--- config.mk ---
export PLATFORM = ihp-sg13g2
export DESIGN_NAME = keypad_scanner
export DESIGN_NICKNAME = d
export VERILOG_FILES = /design/src/rtl/keypad_scanner_pkg.sv /design/src/rtl/keypad_scanner_key_debouncer.sv /design/src/rtl/keypad_scanner.sv
export SDC_FILE = /design/constraint.sdc
export NUM_CORES = 1
export LEC_CHECK = 0
export ABC_AREA = 1
export BUFFER_PORTS_ARGS = -buffer_cell sg13g2_buf_1
export CAP_MARGIN = 20
export CORE_MARGIN = 24
export CORE_UTILIZATION = 53
export DETAILED_ROUTE_END_ITERATION = 10
export HOLD_SLACK_MARGIN = 0.02
export PLACE_DENSITY = 0.87
export SLEW_MARGIN = 40
export SYNTH_ARGS = -nofsm -noshare
export SYNTH_HDL_FRONTEND = slang
export SYNTH_SLANG_ARGS = --single-unit
--- constraint.sdc ---
create_clock -name sys_clk -period 1.35 [get_ports sys_clk]
set_input_delay 0.3375 -clock sys_clk [delete_from_list [all_inputs] [get_ports sys_clk]]
set_output_delay 0.3375 -clock sys_clk [all_outputs]
set_load 0.03 [all_outputs]
--- src/rtl/keypad_scanner_pkg.sv ---
`default_nettype none
// ============================================================================
// Module      : keypad_scanner_pkg
// Description : Shared types, widths and helpers for the 4x3 keypad scanner.
//               KEY_NONE/KEY_W describe the key code, NUM_ROWS/NUM_COLS the
//               matrix geometry, row_state_t the row being driven.
// Revision    : 1.0 - initial release
// ============================================================================
package keypad_scanner_pkg;

    localparam int KEY_W    = 4;
    localparam int NUM_ROWS = 4;
    localparam int NUM_COLS = 3;

    localparam logic [KEY_W-1:0] KEY_NONE = 4'd0;

    typedef enum logic [1:0] {
        ROW0 = 2'd0,
        ROW1 = 2'd1,
        ROW2 = 2'd2,
        ROW3 = 2'd3
    } row_state_t;

    // Code of the lowest pressed key within one row (column 0 wins), or
    // KEY_NONE when no column is pulled low. Codes are row*3 + col + 1.
    function automatic logic [KEY_W-1:0] row_key_code(
        input row_state_t           row,
        input logic [NUM_COLS-1:0]  col_n
    );
        logic [KEY_W-1:0] base;
        base         = {2'b00, row} * 4'd3;
        row_key_code = KEY_NONE;
        if (!col_n[0])
            row_key_code = base + 4'd1;
        else if (!col_n[1])
            row_key_code = base + 4'd2;
        else if (!col_n[2])
            row_key_code = base + 4'd3;
    endfunction

endpackage : keypad_scanner_pkg
`default_nettype wire

--- src/rtl/keypad_scanner_key_debouncer.sv ---
`default_nettype none
// ============================================================================
// Module      : key_debouncer
// Description : Frame-level debouncer. A frame code must repeat for
//               DEBOUNCE_FRAMES consecutive frames before it is committed to
//               o_key_pad; o_key_valid pulses for one cycle when the committed
//               code changes to a nonzero value.
// Ports       : clk, rst (async, active-high)
//               i_frame_end  - one-cycle strobe at the end of each scan frame
//               i_frame_code - lowest pressed key seen during that frame
//               o_key_pad    - committed key code
//               o_key_valid  - new-key pulse
// Config      : KEYPAD_LATCH_EN - when defined, a committed 0 is ignored so the
//               last nonzero key is held.
// Revision    : 1.0 - initial release
// ============================================================================
module key_debouncer
    import keypad_scanner_pkg::*;
#(
    parameter int DEBOUNCE_FRAMES = 5
) (
    input  logic             clk,
    input  logic             rst,
    input  logic             i_frame_end,
    input  logic [KEY_W-1:0] i_frame_code,
    output logic [KEY_W-1:0] o_key_pad,
    output logic             o_key_valid
);

    localparam int CNT_W = $clog2(DEBOUNCE_FRAMES + 1);
    localparam logic [CNT_W-1:0] C_FRAMES = CNT_W'(DEBOUNCE_FRAMES);
    localparam logic [CNT_W-1:0] C_ONE    = CNT_W'(1);

    logic [KEY_W-1:0] r_candidate;
    logic [CNT_W-1:0] r_stable;
    logic [KEY_W-1:0] r_key_pad;
    logic             r_key_valid;

    logic [KEY_W-1:0] w_next_cand;
    logic [CNT_W-1:0] w_next_stable;
    logic             w_commit;

    // Next candidate/count are computed first so that the commit decision
    // sees the count including the current frame.
    always_comb begin
        w_next_cand   = r_candidate;
        w_next_stable = r_stable;
        if (i_frame_code == r_candidate) begin
            if (r_stable != C_FRAMES)
                w_next_stable = r_stable + C_ONE;
        end else begin
            w_next_cand   = i_frame_code;
            w_next_stable = C_ONE;
        end
`ifdef KEYPAD_LATCH_EN
        w_commit = i_frame_end && (w_next_stable == C_FRAMES) && (w_next_cand != KEY_NONE);
`else
        w_commit = i_frame_end && (w_next_stable == C_FRAMES);
`endif
    end

    always_ff @(posedge clk or posedge rst) begin
        if (rst) begin
            r_candidate <= KEY_NONE;
            r_stable    <= '0;
            r_key_pad   <= KEY_NONE;
            r_key_valid <= 1'b0;
        end else begin
            r_key_valid <= 1'b0;
            if (i_frame_end) begin
                r_candidate <= w_next_cand;
                r_stable    <= w_next_stable;
            end
            if (w_commit) begin
                r_key_pad   <= w_next_cand;
                r_key_valid <= (w_next_cand != r_key_pad) && (w_next_cand != KEY_NONE);
            end
        end
    end

    assign o_key_pad   = r_key_pad;
    assign o_key_valid = r_key_valid;

endmodule : key_debouncer
`default_nettype wire

--- src/rtl/keypad_scanner.sv ---
`default_nettype none
// ============================================================================
// Module      : keypad_scanner
// Description : Scans a 4x3 active-low matrix keypad one row at a time and
//               debounces the lowest pressed key over whole scan frames.
// Ports       : sys_clk   - system clock
//               sys_rst   - asynchronous active-high reset
//               col_n     - column inputs, active-low, asynchronous
//               row_n     - row drive, one-hot low
//               key_pad   - committed key code, 0 = none, 1..12 = row*3+col+1
//               key_valid - one-cycle pulse on a change to a nonzero key
// Config      : KEYPAD_LATCH_EN - hold the last nonzero key across releases.
// Revision    : 1.0 - initial release
// ============================================================================
module keypad_scanner
    import keypad_scanner_pkg::*;
#(
    parameter int SCAN_DIV        = 100_000,
    parameter int DEBOUNCE_FRAMES = 5
) (
    input  logic                sys_clk,
    input  logic                sys_rst,
    input  logic [NUM_COLS-1:0] col_n,
    output logic [NUM_ROWS-1:0] row_n,
    output logic [KEY_W-1:0]    key_pad,
    output logic                key_valid
);

    localparam int DIV_W = $clog2(SCAN_DIV);
    localparam logic [DIV_W-1:0] C_DWELL_LAST = DIV_W'(SCAN_DIV - 1);
    localparam logic [DIV_W-1:0] C_DWELL_ONE  = DIV_W'(1);

    logic [NUM_COLS-1:0] r_col_meta;
    logic [NUM_COLS-1:0] r_col_sync;
    row_state_t          r_row;
    logic [DIV_W-1:0]    r_dwell;
    logic [NUM_ROWS-1:0] r_row_n;
    logic [KEY_W-1:0]    r_acc;

    logic                w_sample;
    logic                w_frame_end;
    logic [KEY_W-1:0]    w_row_code;
    logic [KEY_W-1:0]    w_frame_code;

    // Sampling at the last dwell cycle leaves room for the one-cycle row
    // drive lag plus the two synchronizer stages (hence SCAN_DIV >= 4).
    always_comb begin
        w_sample     = (r_dwell == C_DWELL_LAST);
        w_frame_end  = w_sample && (r_row == ROW3);
        w_row_code   = row_key_code(r_row, r_col_sync);
        // Earlier rows always hold lower codes, so the accumulator wins.
        w_frame_code = (r_acc != KEY_NONE) ? r_acc : w_row_code;
    end

    always_ff @(posedge sys_clk or posedge sys_rst) begin
        if (sys_rst) begin
            r_col_meta <= '1;
            r_col_sync <= '1;
            r_row      <= ROW0;
            r_dwell    <= '0;
            r_row_n    <= 4'b1110;
            r_acc      <= KEY_NONE;
        end else begin
            r_col_meta <= col_n;
            r_col_sync <= r_col_meta;
            r_row_n    <= ~(4'b0001 << r_row);
            if (w_sample) begin
                r_dwell <= '0;
                r_row   <= row_state_t'(r_row + 2'd1);
                if (w_frame_end)
                    r_acc <= KEY_NONE;
                else if (r_acc == KEY_NONE)
                    r_acc <= w_row_code;
            end else begin
                r_dwell <= r_dwell + C_DWELL_ONE;
            end
        end
    end

    key_debouncer #(
        .DEBOUNCE_FRAMES (DEBOUNCE_FRAMES)
    ) u_debouncer (
        .clk          (sys_clk),
        .rst          (sys_rst),
        .i_frame_end  (w_frame_end),
        .i_frame_code (w_frame_code),
        .o_key_pad    (key_pad),
        .o_key_valid  (key_valid)
    );

    assign row_n = r_row_n;

endmodule : keypad_scanner
`default_nettype wire

==> flow_summary.json, run 1 <==
{
  "wl_per_cell_um": 20.6,
  "postRouteAntennaNets": 0,
  "power_density_nw_per_um2": 537,
  "htree_levels": 3,
  "irDropWorstVdd_v": 0.00381,
  "combPwrFrac": 0.029,
  "syn_avg_cell_area_sq_um": 17.4,
  "io_pins": 14,
  "yosys-top-cells-area": "dfrbpq_1, xnor2_1, nand2_1, inv_1, nand3_1",
  "post-route-period-util": 1.06,
  "synth_xor_area_frac": 0.0621,
  "die-area_sq_um": 17400,
  "critical_path_class": "flip-flop to flip-flop",
  "clkSinkCount": 45,
  "power_switching_mw": 0.319,
  "leakagePower_nw": 167,
  "coreArea_sq_um": 6670,
  "swShare": 0.134,
  "dr_total_vias": 1683,
  "syn_inst": 215,
  "clock_skew_ns": 0.00473,
  "tap_cells": 0,
  "synthMuxAreaShare": 0.0145,
  "synth_comb_area_leader": "simple AND/OR/NAND/NOR gates",
  "cts.reportedPaths.clkPinSlew_ns": 0.04,
  "yosysWarnings": 1,
  "grt_overflow": 0,
  "rsz0062_at_grt": "true",
  "clock_power_share": 0.220,
  "fmax_ghz": 0.700,
  "io_buffers": 13,
  "grt_pass1_wl_um": 9660,
  "maxSlewViolCount": 0,
  "synth_seq_cells": 45,
  "yosys.area_share.simple": 0.239,
  "violations": "setup timing",
  "synth_top_area_share": 0.589,
  "ys_seq_area_frac": 0.589,
  "hold_violations": 0,
  "clk_latency_ns": 0.23,
  "area_growth_pct": 18.8,
  "core.rowCount": 21,
  "syn_nets": 220,
  "synthTopCellsByCount": "dfrbpq_1, inv_1, nand2_1",
  "diodes": 0,
  "drtIter0Drc": 133,
  "layout_setup_ws_ns": -0.0785,
  "nets": 294,
  "relSlewSlack": 0.910,
  "synth_area_sq_um": 3740,
  "synth_ff_type": "dfrbpq_1",
  "initial_core_util": 0.561,
  "synth.distinct_cells": 23,
  "slowest_delay_ns": 0.20,
  "cts_root_buf": "buf_4",
  "synth_area_leader_cell": "dfrbpq_1",
  "share_seq_of_total_power": 0.751,
  "cp-start-kind": "flip-flop",
  "crit_path_max_fanout": 3,
  "worstPathArrival_ns": 1.53,
  "die_w_um": 132,
  "setup_viol": 10,
  "clock_path_buffers": 2,
  "placed_cell_area_sq_um": 4060,
  "min_path_type": "flip-flop to flip-flop",
  "worst_setup_path_end_kind": "flip-flop",
  "die_h_um": 132,
  "antenna_found_initial": 0,
  "grt_max_degree": 9,
  "firstDrtPassIters": 4,
  "cp_data_required_time_ns": 1.46,
  "cts_tree": "built",
  "track_usage": 0.0487,
  "synth_compound_area_frac": 0.0470,
  "timing.reg2reg.setup_slack_ns": -0.08,
  "nFillCells": 297,
  "tightest_slew_ns": 0.225,
  "gp_congestion": 0.494,
  "cap_violations": 0,
  "cts-buffers-inserted": 9,
  "place_ws_ns": -0.0640,
  "hpwl_um": 4170,
  "wl_metal2_um": 3070,
  "path_common_cell": "buf_1",
  "grt_pass1_vias": 1720,
  "wl_um": 5980,
  "final_area_sq_um": 4440,
  "drc": 0,
  "wl_metal4_um": 370,
  "synth.most_common_cell": "dfrbpq_1",
  "drive_above_1_share": 0.172,
  "finalCriticalPeriod_ns": 1.43,
  "via_per_inst": 5.80,
  "timing.hold.ws_ns": 0.197,
  "cp_cell_sequence": "nor4_2 -> nand3_1 -> buf_1 -> buf_1 -> buf_1 -> buf_1 -> buf_1 -> buf_1 -> buf_1 -> buf_1 -> buf_1 -> buf_1 -> o21ai_1",
  "p_int_mw": 2.07,
  "status": "complete, but fails checks",
  "dr_wl_metal3_um": 2490,
  "critPathSlowestCell": "dfrbpq_2",
  "drv_fanout": 0
}
layout make-up:
type | count | area (sq um) | area share
sequential | 45 | 2210 | 0.498
multi-input combinational | 137 | 1410 | 0.317
timing repair buffer | 64 | 499 | 0.112
inverter | 32 | 174 | 0.0392
clock buffer | 9 | 131 | 0.0294
clock inverter | 3 | 16.3 | 0.00367
critical path: cells and delay by family, from the launching register on:
family / cells / cell delay [ns]
and+or+nand+nor: 2 / 0.35
AOI/OAI and AO/OA: 1 / 0.07
DFF: 1 / 0.20
buffers and inverters: 10 / 0.67
what timing repair did:
item	4_1_cts	5_1_grt
pin swaps	3	11
setup buffers	12	9
resized for setup	8	16
hold buffers	0	0
endpoints found under the setup margin	7	18
registers in the layout, indices dropped and copies added, names as in the netlist:
register	count
r_dwell	17
u_debouncer.r_candidate	4
r_col_meta	3
r_col_sync	3
u_debouncer.o_key_pad	4
row_n	4
u_debouncer.r_stable	3
u_debouncer.o_key_valid	1
r_acc	4
r_row	2
power by group through the flow:
stage	registers (mW)	logic (mW)	clock network (mW)
2_1_floorplan	1.82	0.0340	0
3_3_place_gp	1.81	0.0545	0
3_5_place_dp	1.81	0.0568	0
4_1_cts	1.79	0.0654	0.544
5_1_grt	1.79	0.0751	0.601
6_report	1.79	0.0681	0.526
per-stage QoR:
| stage | setup TNS [ns] | power (mW) | std cells | utilization |
|---|---|---|---|---|
| floorplan | -0.0765 | 1.85 | 215 | - |
| global placement | -0.0811 | 1.87 | 257 | 0.608 |
| detailed placement | -0.242 | 1.87 | 257 | 0.608 |
| CTS | 0 | 2.40 | 281 | 0.647 |
| global route | -2.13 | 2.47 | 290 | 0.666 |
| finish | -0.533 | 2.39 | 290 | 0.666 |
per-layer routing:
| layer | vias up | share of wire | GRT usage |
|---|---|---|---|
| Metal1 | 886 | - | - |
| Metal4 | 6 | 0.062 | 0.00473 |
| Metal5 | - | 0.0060 | 0 |
| Metal3 | 61 | 0.42 | 0.0740 |
| Metal2 | 730 | 0.51 | 0.122 |
cells in the final DEF (no fill, tap or decap):
cell type  instances
buf_1             51
dfrbpq_1          40
inv_1             35
nand2_1           19
xnor2_1           15
nand3_1           14
nor2_1            12
o21ai_1           12
nand2_2           11
buf_4             11
buf_2             11
nand4_1            9
nor3_1             6
a21oi_1            6
nand2b_1           5
nor2b_1            5
dfrbpq_2           5
nor2_2             4
nor3_2             4
nor4_1             3
mux2_1             3
nor2b_2            3
and2_1             2
nor4_2             1
nand3b_1           1
xor2_1             1
a21o_1             1
cells by family (layout without fill, tap and decap cells):
kind of cell / count (synthesis) / after routing
AND/OR/NAND/NOR: 99 / 99
flip-flops: 45 / 45
buffers and inverters: 33 / 108
AO/OA/AOI/OAI: 19 / 19
XOR/XNOR: 16 / 16
multiplexers: 3 / 3
final timing paths:
path,startpoint,endpoint,depth (start not counted)
setup / recovery,r_acc[0]$_DFFE_PP0P_,r_acc[0]$_DFFE_PP0P_,13
hold / removal,r_col_meta[2]$_DFF_PP1_,r_col_sync[2]$_DFF_PP1_,0
setup reg to reg,r_acc[0]$_DFFE_PP0P_,r_acc[0]$_DFFE_PP0P_,13
hold reg to reg,r_col_meta[2]$_DFF_PP1_,r_col_sync[2]$_DFF_PP1_,0
max in group asynchronous,sys_rst,row_n[2]$_DFF_PP1_,4
min in group asynchronous,sys_rst,u_debouncer.r_stable[0]$_DFFE_PP0P_,2
(Power assumes the default switching activity.)
==> run 2: changes to the inputs <==
--- a/config.mk
+++ b/config.mk
@@ -5,7 +5,6 @@
 export SDC_FILE = /design/constraint.sdc
 export NUM_CORES = 1
 export LEC_CHECK = 0
-export ABC_AREA = 1
 export BUFFER_PORTS_ARGS = -buffer_cell sg13g2_buf_1
 export CAP_MARGIN = 20
 export CORE_MARGIN = 24
==> run 2 against run 1 <==
  * The run still ends with setup timing unresolved
  * Hold slack got worse by 0.0012 ns
  * Combinational power decreased by 11%
  * Die area increased by 1.0%
  * Sequential share of layout area decreased by 0.26 points
  * Largest cell class unchanged
  * Area after synthesis increased by 1.6%
  * Via count decreased by 2.0%
  * Sequential power about the same
  * Maximum frequency decreased by 2.2%
  * Global-route usage decreased by 0.32 points
==> flow_summary.json, run 2 <==
{
  "drive_above_1_share": 0.129,
  "drc": 0,
  "wl_um": 5940,
  "relSlewSlack": 0.917,
  "top_register": "r_dwell",
  "io_buffers": 13,
  "cap_violations": 0,
  "synthMuxAreaShare": 0.0243,
  "layout_setup_ws_ns": -0.111,
  "synthTopCellsByCount": "dfrbpq_1, inv_1, nand2_1",
  "postRouteAntennaNets": 0,
  "share_seq_of_total_power": 0.753,
  "p_total_mw": 2.38,
  "yosys-top-cells-area": "dfrbpq_1, xnor2_1, nand2_1, xor2_1, nor2_1",
  "grt_pass1_vias": 1608,
  "track_usage": 0.0455,
  "cts_tree": "built",
  "fmax_ghz": 0.685,
  "io_pins": 14,
  "most-common-layout-cells": "buf_1, dfrbpq_1, inv_1",
  "syn_inst": 208,
  "coreArea_sq_um": 6710,
  "firstDrtPassIters": 4,
  "cp_cell_sequence": "or4_1 -> nor4_2 -> o21ai_1 -> a22oi_1 -> nand4_1 -> or3_2 -> mux2_1",
  "utilization": 0.667,
  "final_area_sq_um": 4470,
  "postCtsHoldBufs": 0,
  "critical_path_class": "flip-flop to flip-flop",
  "clock_power_share": 0.222,
  "synth_area_sq_um": 3800,
  "maxSlewViolCount": 0,
  "drtIter0Drc": 134,
  "gp_congestion": 0.475,
  "final_common_cell": "buf_1",
  "cp_top_family": "simple AND/OR/NAND/NOR gates",
  "tap_cells": 0,
  "synth_compound_area_frac": 0.0792,
  "cts_root_buf": "buf_4",
  "swShare": 0.133,
  "post-route-period-util": 1.08,
  "combPwrFrac": 0.026,
  "diodes": 0,
  "power_density_nw_per_um2": 533,
  "grt_overflow": 0,
  "die_w_um": 133,
  "finalCriticalPeriod_ns": 1.46,
  "worst_setup_path_end_kind": "flip-flop",
  "min_path_type": "flip-flop to flip-flop",
  "p_int_mw": 2.07,
  "cts-buffers-inserted": 9,
  "die_h_um": 133,
  "antenna_found_initial": 0,
  "grt_pass1_wl_um": 9060,
  "clock_skew_ns": 0.00408,
  "area_growth_pct": 17.6,
  "yosysWarnings": 1,
  "rsz0062_at_grt": "true",
  "core.rowCount": 21,
  "cp-start-kind": "flip-flop",
  "cts.reportedPaths.clkPinSlew_ns": 0.04,
  "synth.distinct_cells": 29,
  "synth_xor_area_frac": 0.0802,
  "clkSinkCount": 45,
  "placed_cell_area_sq_um": 4190,
  "via_per_inst": 5.91,
  "syn_avg_cell_area_sq_um": 18.3,
  "worstPathArrival_ns": 1.57,
  "synth.most_common_cell": "dfrbpq_1",
  "initial_core_util": 0.567,
  "drv_fanout": 0,
  "synth_top_area_share": 0.580,
  "tightest_slew_ns": 0.209,
  "path_buf_inv": 0,
  "setup_viol": 6,
  "power_switching_mw": 0.318,
  "status": "complete, but fails checks",
  "finalSetupTns_ns": -0.557,
  "largest_reg_flops": 17,
  "die-area_sq_um": 17600,
  "ys_seq_area_frac": 0.580,
  "hpwl_um": 4120,
  "cp_data_required_time_ns": 1.46,
  "critPathSlowestCell": "or4_1",
  "slowest_delay_ns": 0.26,
  "synth_ff_type": "dfrbpq_1",
  "wl_per_cell_um": 21.3,
  "violations": "setup timing",
  "irDropWorstVdd_v": 0.00323,
  "grt_max_degree": 9,
  "leakagePower_nw": 164,
  "synth_seq_cells": 45,
  "clock_path_buffers": 2,
  "hold_violations": 0,
  "yosys.area_share.simple": 0.189,
  "nets": 283,
  "crit_path_max_fanout": 5,
  "dr_total_vias": 1650,
  "synth_area_leader_cell": "dfrbpq_1",
  "syn_nets": 213,
  "synth_comb_area_leader": "simple AND/OR/NAND/NOR gates",
  "clk_latency_ns": 0.23,
  "htree_levels": 3,
  "place_ws_ns": -0.0778
}
-- run 2: stage by stage --
step | hold slack (ns) | instances
global route | 0.199 | 279
CTS | 0.196 | 276
finish | 0.195 | 279
floorplan | 0.184 | 208
detailed placement | 0.184 | 260
global placement | 0.185 | 260
-- run 2: area by class of cell --
type / instances / area, sq um
Fill cell: 316 / 2240
Sequential cell: 45 / 2220
Multi-Input combinational cell: 136 / 1490
Timing Repair Buffer: 65 / 501
Clock buffer: 9 / 131
Inverter: 21 / 114
Clock inverter: 3 / 16.3
-- run 2: routing by layer --
layer | track usage | routed length (um) | vias up
Metal1 | - | - | 873
Metal5 | 0 | 0 | -
Metal3 | 0.0675 | 2370 | 56
Metal4 | 0 | 264 | 0
Metal2 | 0.121 | 3310 | 721
-- run 2: repair_timing --
action	CTS	global route
resized for setup	6	12
setup buffers	4	4
pin swaps	0	7
endpoints found under the setup margin	8	18
cloned	0	0
-- run 2: power by group through the flow --
| stage | clock network [mW] | logic (mW) | registers (mW) |
|---|---|---|---|
| after floorplan | 0 | 0.0358 | 1.81 |
| after global placement | 0 | 0.0564 | 1.81 |
| after detailed placement | 0 | 0.0582 | 1.81 |
| after CTS | 0.542 | 0.0600 | 1.79 |
| after global routing | 0.590 | 0.0674 | 1.79 |
| final | 0.529 | 0.0608 | 1.79 |
-- run 2: cell families (layout without fill, tap and decap cells) --
| logic type | Yosys count | count (layout) |
|---|---|---|
| DFF | 45 | 45 |
| muxes | 5 | 5 |
| buffers and inverters | 27 | 98 |
| xor gates and xnor gates | 21 | 21 |
| and+or+nand+nor | 80 | 80 |
| AOI/OAI and AO/OA | 30 | 30 |
-- run 2: path summary, 6_finish.rpt --
path	startpoint	end	slack, ns	cells past startpoint
hold / removal	r_col_meta[0]$_DFF_PP1_	r_col_sync[0]$_DFF_PP1_	0.20	0
setup / recovery	r_acc[3]$_DFFE_PP0P_	u_debouncer.o_key_pad[0]$_DFFE_PP0P_	-0.11	7
max in group asynchronous	sys_rst	u_debouncer.r_candidate[2]$_DFFE_PP0P_	0.61	4
setup reg to reg	r_acc[3]$_DFFE_PP0P_	u_debouncer.o_key_pad[0]$_DFFE_PP0P_	-0.11	7
min in group asynchronous	sys_rst	r_dwell[7]$_DFF_PP0_	0.45	2
hold reg to reg	r_col_meta[0]$_DFF_PP1_	r_col_sync[0]$_DFF_PP1_	0.20	0
-- run 2: worst register-to-register path: cells and delay by family, from the launching register on --
family | cells | stage delay (ns)
compound gates | 2 | 0.18
flops | 1 | 0.20
mux | 1 | 0.16
simple gates | 4 | 0.81
==> run 3: changes to the inputs <==
--- a/config.mk
+++ b/config.mk
@@ -11,6 +11,7 @@
 export CORE_UTILIZATION = 53
 export DETAILED_ROUTE_END_ITERATION = 10
 export HOLD_SLACK_MARGIN = 0.02
+export MAX_ROUTING_LAYER = Metal4
 export PLACE_DENSITY = 0.87
 export SLEW_MARGIN = 40
 export SYNTH_ARGS = -nofsm -noshare
==> run 3 against run 2 <==
  * The flow still finishes with violations (setup timing)
  * Global-route usage grew 1.7 points
  * Sequential power about the same
  * Design area unchanged
  * Total power hardly changed
  * Die area did not move
  * Combinational power barely moved
  * Hold slack about the same
==> flow_summary.json, run 3 (synthesized netlist as in run 2, its figures left out) <==
{
  "status": "complete, but fails checks",
  "violations": "setup timing",
  "grt_max_degree": 9,
  "die_w_um": 133,
  "htree_levels": 3,
  "clock_path_buffers": 2,
  "dr_total_vias": 1649,
  "drive_above_1_share": 0.129,
  "worst_setup_path_end_kind": "flip-flop",
  "firstDrtPassIters": 4,
  "clock_power_share": 0.222,
  "diodes": 0,
  "cts-buffers-inserted": 9,
  "rr_worst_depth": 7,
  "crit_path_max_fanout": 5,
  "clock_skew_ns": 0.00432,
  "global_route.usage.metal4": 0,
  "drv_fanout": 0,
  "relSlewSlack": 0.916,
  "irDropWorstVdd_v": 0.00323,
  "hold_path_depth": 0,
  "setup_viol": 7,
  "gp_congestion": 0.585,
  "critical_path_class": "flip-flop to flip-flop",
  "grt_use_metal3": 0.0675,
  "track_usage": 0.0630,
  "cp-start-kind": "flip-flop",
  "grt_pass1_wl_um": 9060,
  "initial_core_util": 0.567,
  "cts_root_buf": "buf_4",
  "cap_violations": 0,
  "fmax_ghz": 0.673,
  "worstPathArrival_ns": 1.60,
  "most-common-layout-cells": "buf_1, dfrbpq_1, inv_1",
  "grt_overflow": 0,
  "grt-busiest-layer": "Metal2",
  "place_ws_ns": -0.0778,
  "post-route-period-util": 1.10,
  "combPwrFrac": 0.025,
  "io_pins": 14,
  "core.rowCount": 21,
  "grt_pass1_vias": 1617,
  "hp-start": "r_col_meta[0]$_DFF_PP1_",
  "clk_latency_ns": 0.23,
  "power_density_nw_per_um2": 533,
  "cts_tree": "built",
  "power_switching_mw": 0.317,
  "finalCriticalPeriod_ns": 1.49,
  "rsz0062_at_grt": "true",
  "antenna_found_initial": 0,
  "coreArea_sq_um": 6710,
  "wl_um": 5940,
  "hold_violations": 0,
  "nets": 283,
  "postCtsHoldBufs": 0,
  "hold_end": "r_col_sync[0]$_DFF_PP1_",
  "r2r-start": "r_acc[3]$_DFFE_PP0P_",
  "largest_reg_flops": 17,
  "reg2reg_to": "u_debouncer.o_key_pad[0]$_DFFE_PP0P_",
  "cp_data_required_time_ns": 1.46,
  "wl_per_cell_um": 21.3,
  "postRouteAntennaNets": 0,
  "p_total_mw": 2.38,
  "tightest_slew_ns": 0.211,
  "swShare": 0.133,
  "maxSlewViolCount": 0,
  "min_path_type": "flip-flop to flip-flop",
  "share_seq_of_total_power": 0.753,
  "p_int_mw": 2.07,
  "utilization": 0.667,
  "final_common_cell": "buf_1",
  "clkSinkCount": 45,
  "use_metal2": 0.120,
  "leakagePower_nw": 164,
  "via_per_inst": 5.91,
  "drtIter0Drc": 119,
  "hpwl_um": 4120,
  "tap_cells": 0,
  "area_growth_pct": 17.6,
  "io_buffers": 13,
  "die_h_um": 133,
  "die-area_sq_um": 17600,
  "drc": 0,
  "top_register": "r_dwell",
  "timing.reg2reg.setup_slack_ns": -0.14,
  "cts.reportedPaths.clkPinSlew_ns": 0.05,
  "layout_setup_ws_ns": -0.136
}
## run 3: through the flow
stage               hold WS (ns)  setup TNS, ns  cell area, sq um  std cells
floorplan                  0.184         -0.544              3810        208
global placement           0.185        -0.0915              4190        260
detailed placement         0.184         -0.392              4190        260
CTS                        0.196         -0.343              4390        276
global route               0.199          -1.23              4470        279
finish                     0.195         -0.736              4470        279
## run 3: timing repair
item | in CTS | in global routing
pin swaps | 0 | 7
endpoints found under the hold margin | 0 | 0
gates resized for setup | 6 | 12
setup buffers | 4 | 4
setup endpoints to repair | 8 | 18
## run 3: layout make-up
type                    instances  area, sq um
repair buffers                 65          501
multi-input cells             136         1490
flip-flops and latches         45         2220
fillers                       316         2240
clock inverters                 3         16.3
clock buffers                   9          131
inverters                      21          114
## run 3: how the worst max path moves through the flow
stage / slack, ns / to / depth (start not counted) / startpoint
floorplan: -0.12 / u_debouncer.o_key_pad[1]$_DFFE_PP0P_ / 8 / r_acc[0]$_DFFE_PP0P_
global placement: -0.02 / u_debouncer.o_key_pad[3]$_DFFE_PP0P_ / 8 / r_row[1]$_DFFE_PP0P_
detailed placement: -0.08 / u_debouncer.o_key_pad[0]$_DFFE_PP0P_ / 7 / r_acc[3]$_DFFE_PP0P_
CTS: -0.07 / u_debouncer.o_key_pad[0]$_DFFE_PP0P_ / 7 / r_acc[2]$_DFFE_PP0P_
global route: -0.20 / u_debouncer.o_key_pad[0]$_DFFE_PP0P_ / 7 / r_acc[3]$_DFFE_PP0P_
finish: -0.14 / u_debouncer.o_key_pad[0]$_DFFE_PP0P_ / 7 / r_acc[3]$_DFFE_PP0P_
## run 3: metal layers
metal / vias to the layer above / wire (um) / part of all wire
Metal3: 51 / 2360 / 0.40
Metal1: 871 / - / -
Metal2: 727 / 3320 / 0.56
Metal4: 0 / 258 / 0.043
Metal5: - / 0 / 0
## run 3: critical path, stage by stage, from the launching register on
cell and delay, ns:
dfrbpq_2 0.20, or4_1 0.27, nor4_2 0.19, o21ai_1 0.10
a22oi_1 0.09, nand4_1 0.13, or3_2 0.24, mux2_1 0.16
## run 3: power groups by stage
stage	combinational (mW)	clock [mW]	sequential [mW]
2_1_floorplan	0.0358	0	1.81
3_3_place_gp	0.0564	0	1.81
3_5_place_dp	0.0582	0	1.81
4_1_cts	0.0600	0.542	1.79
5_1_grt	0.0674	0.591	1.79
6_report	0.0606	0.529	1.79
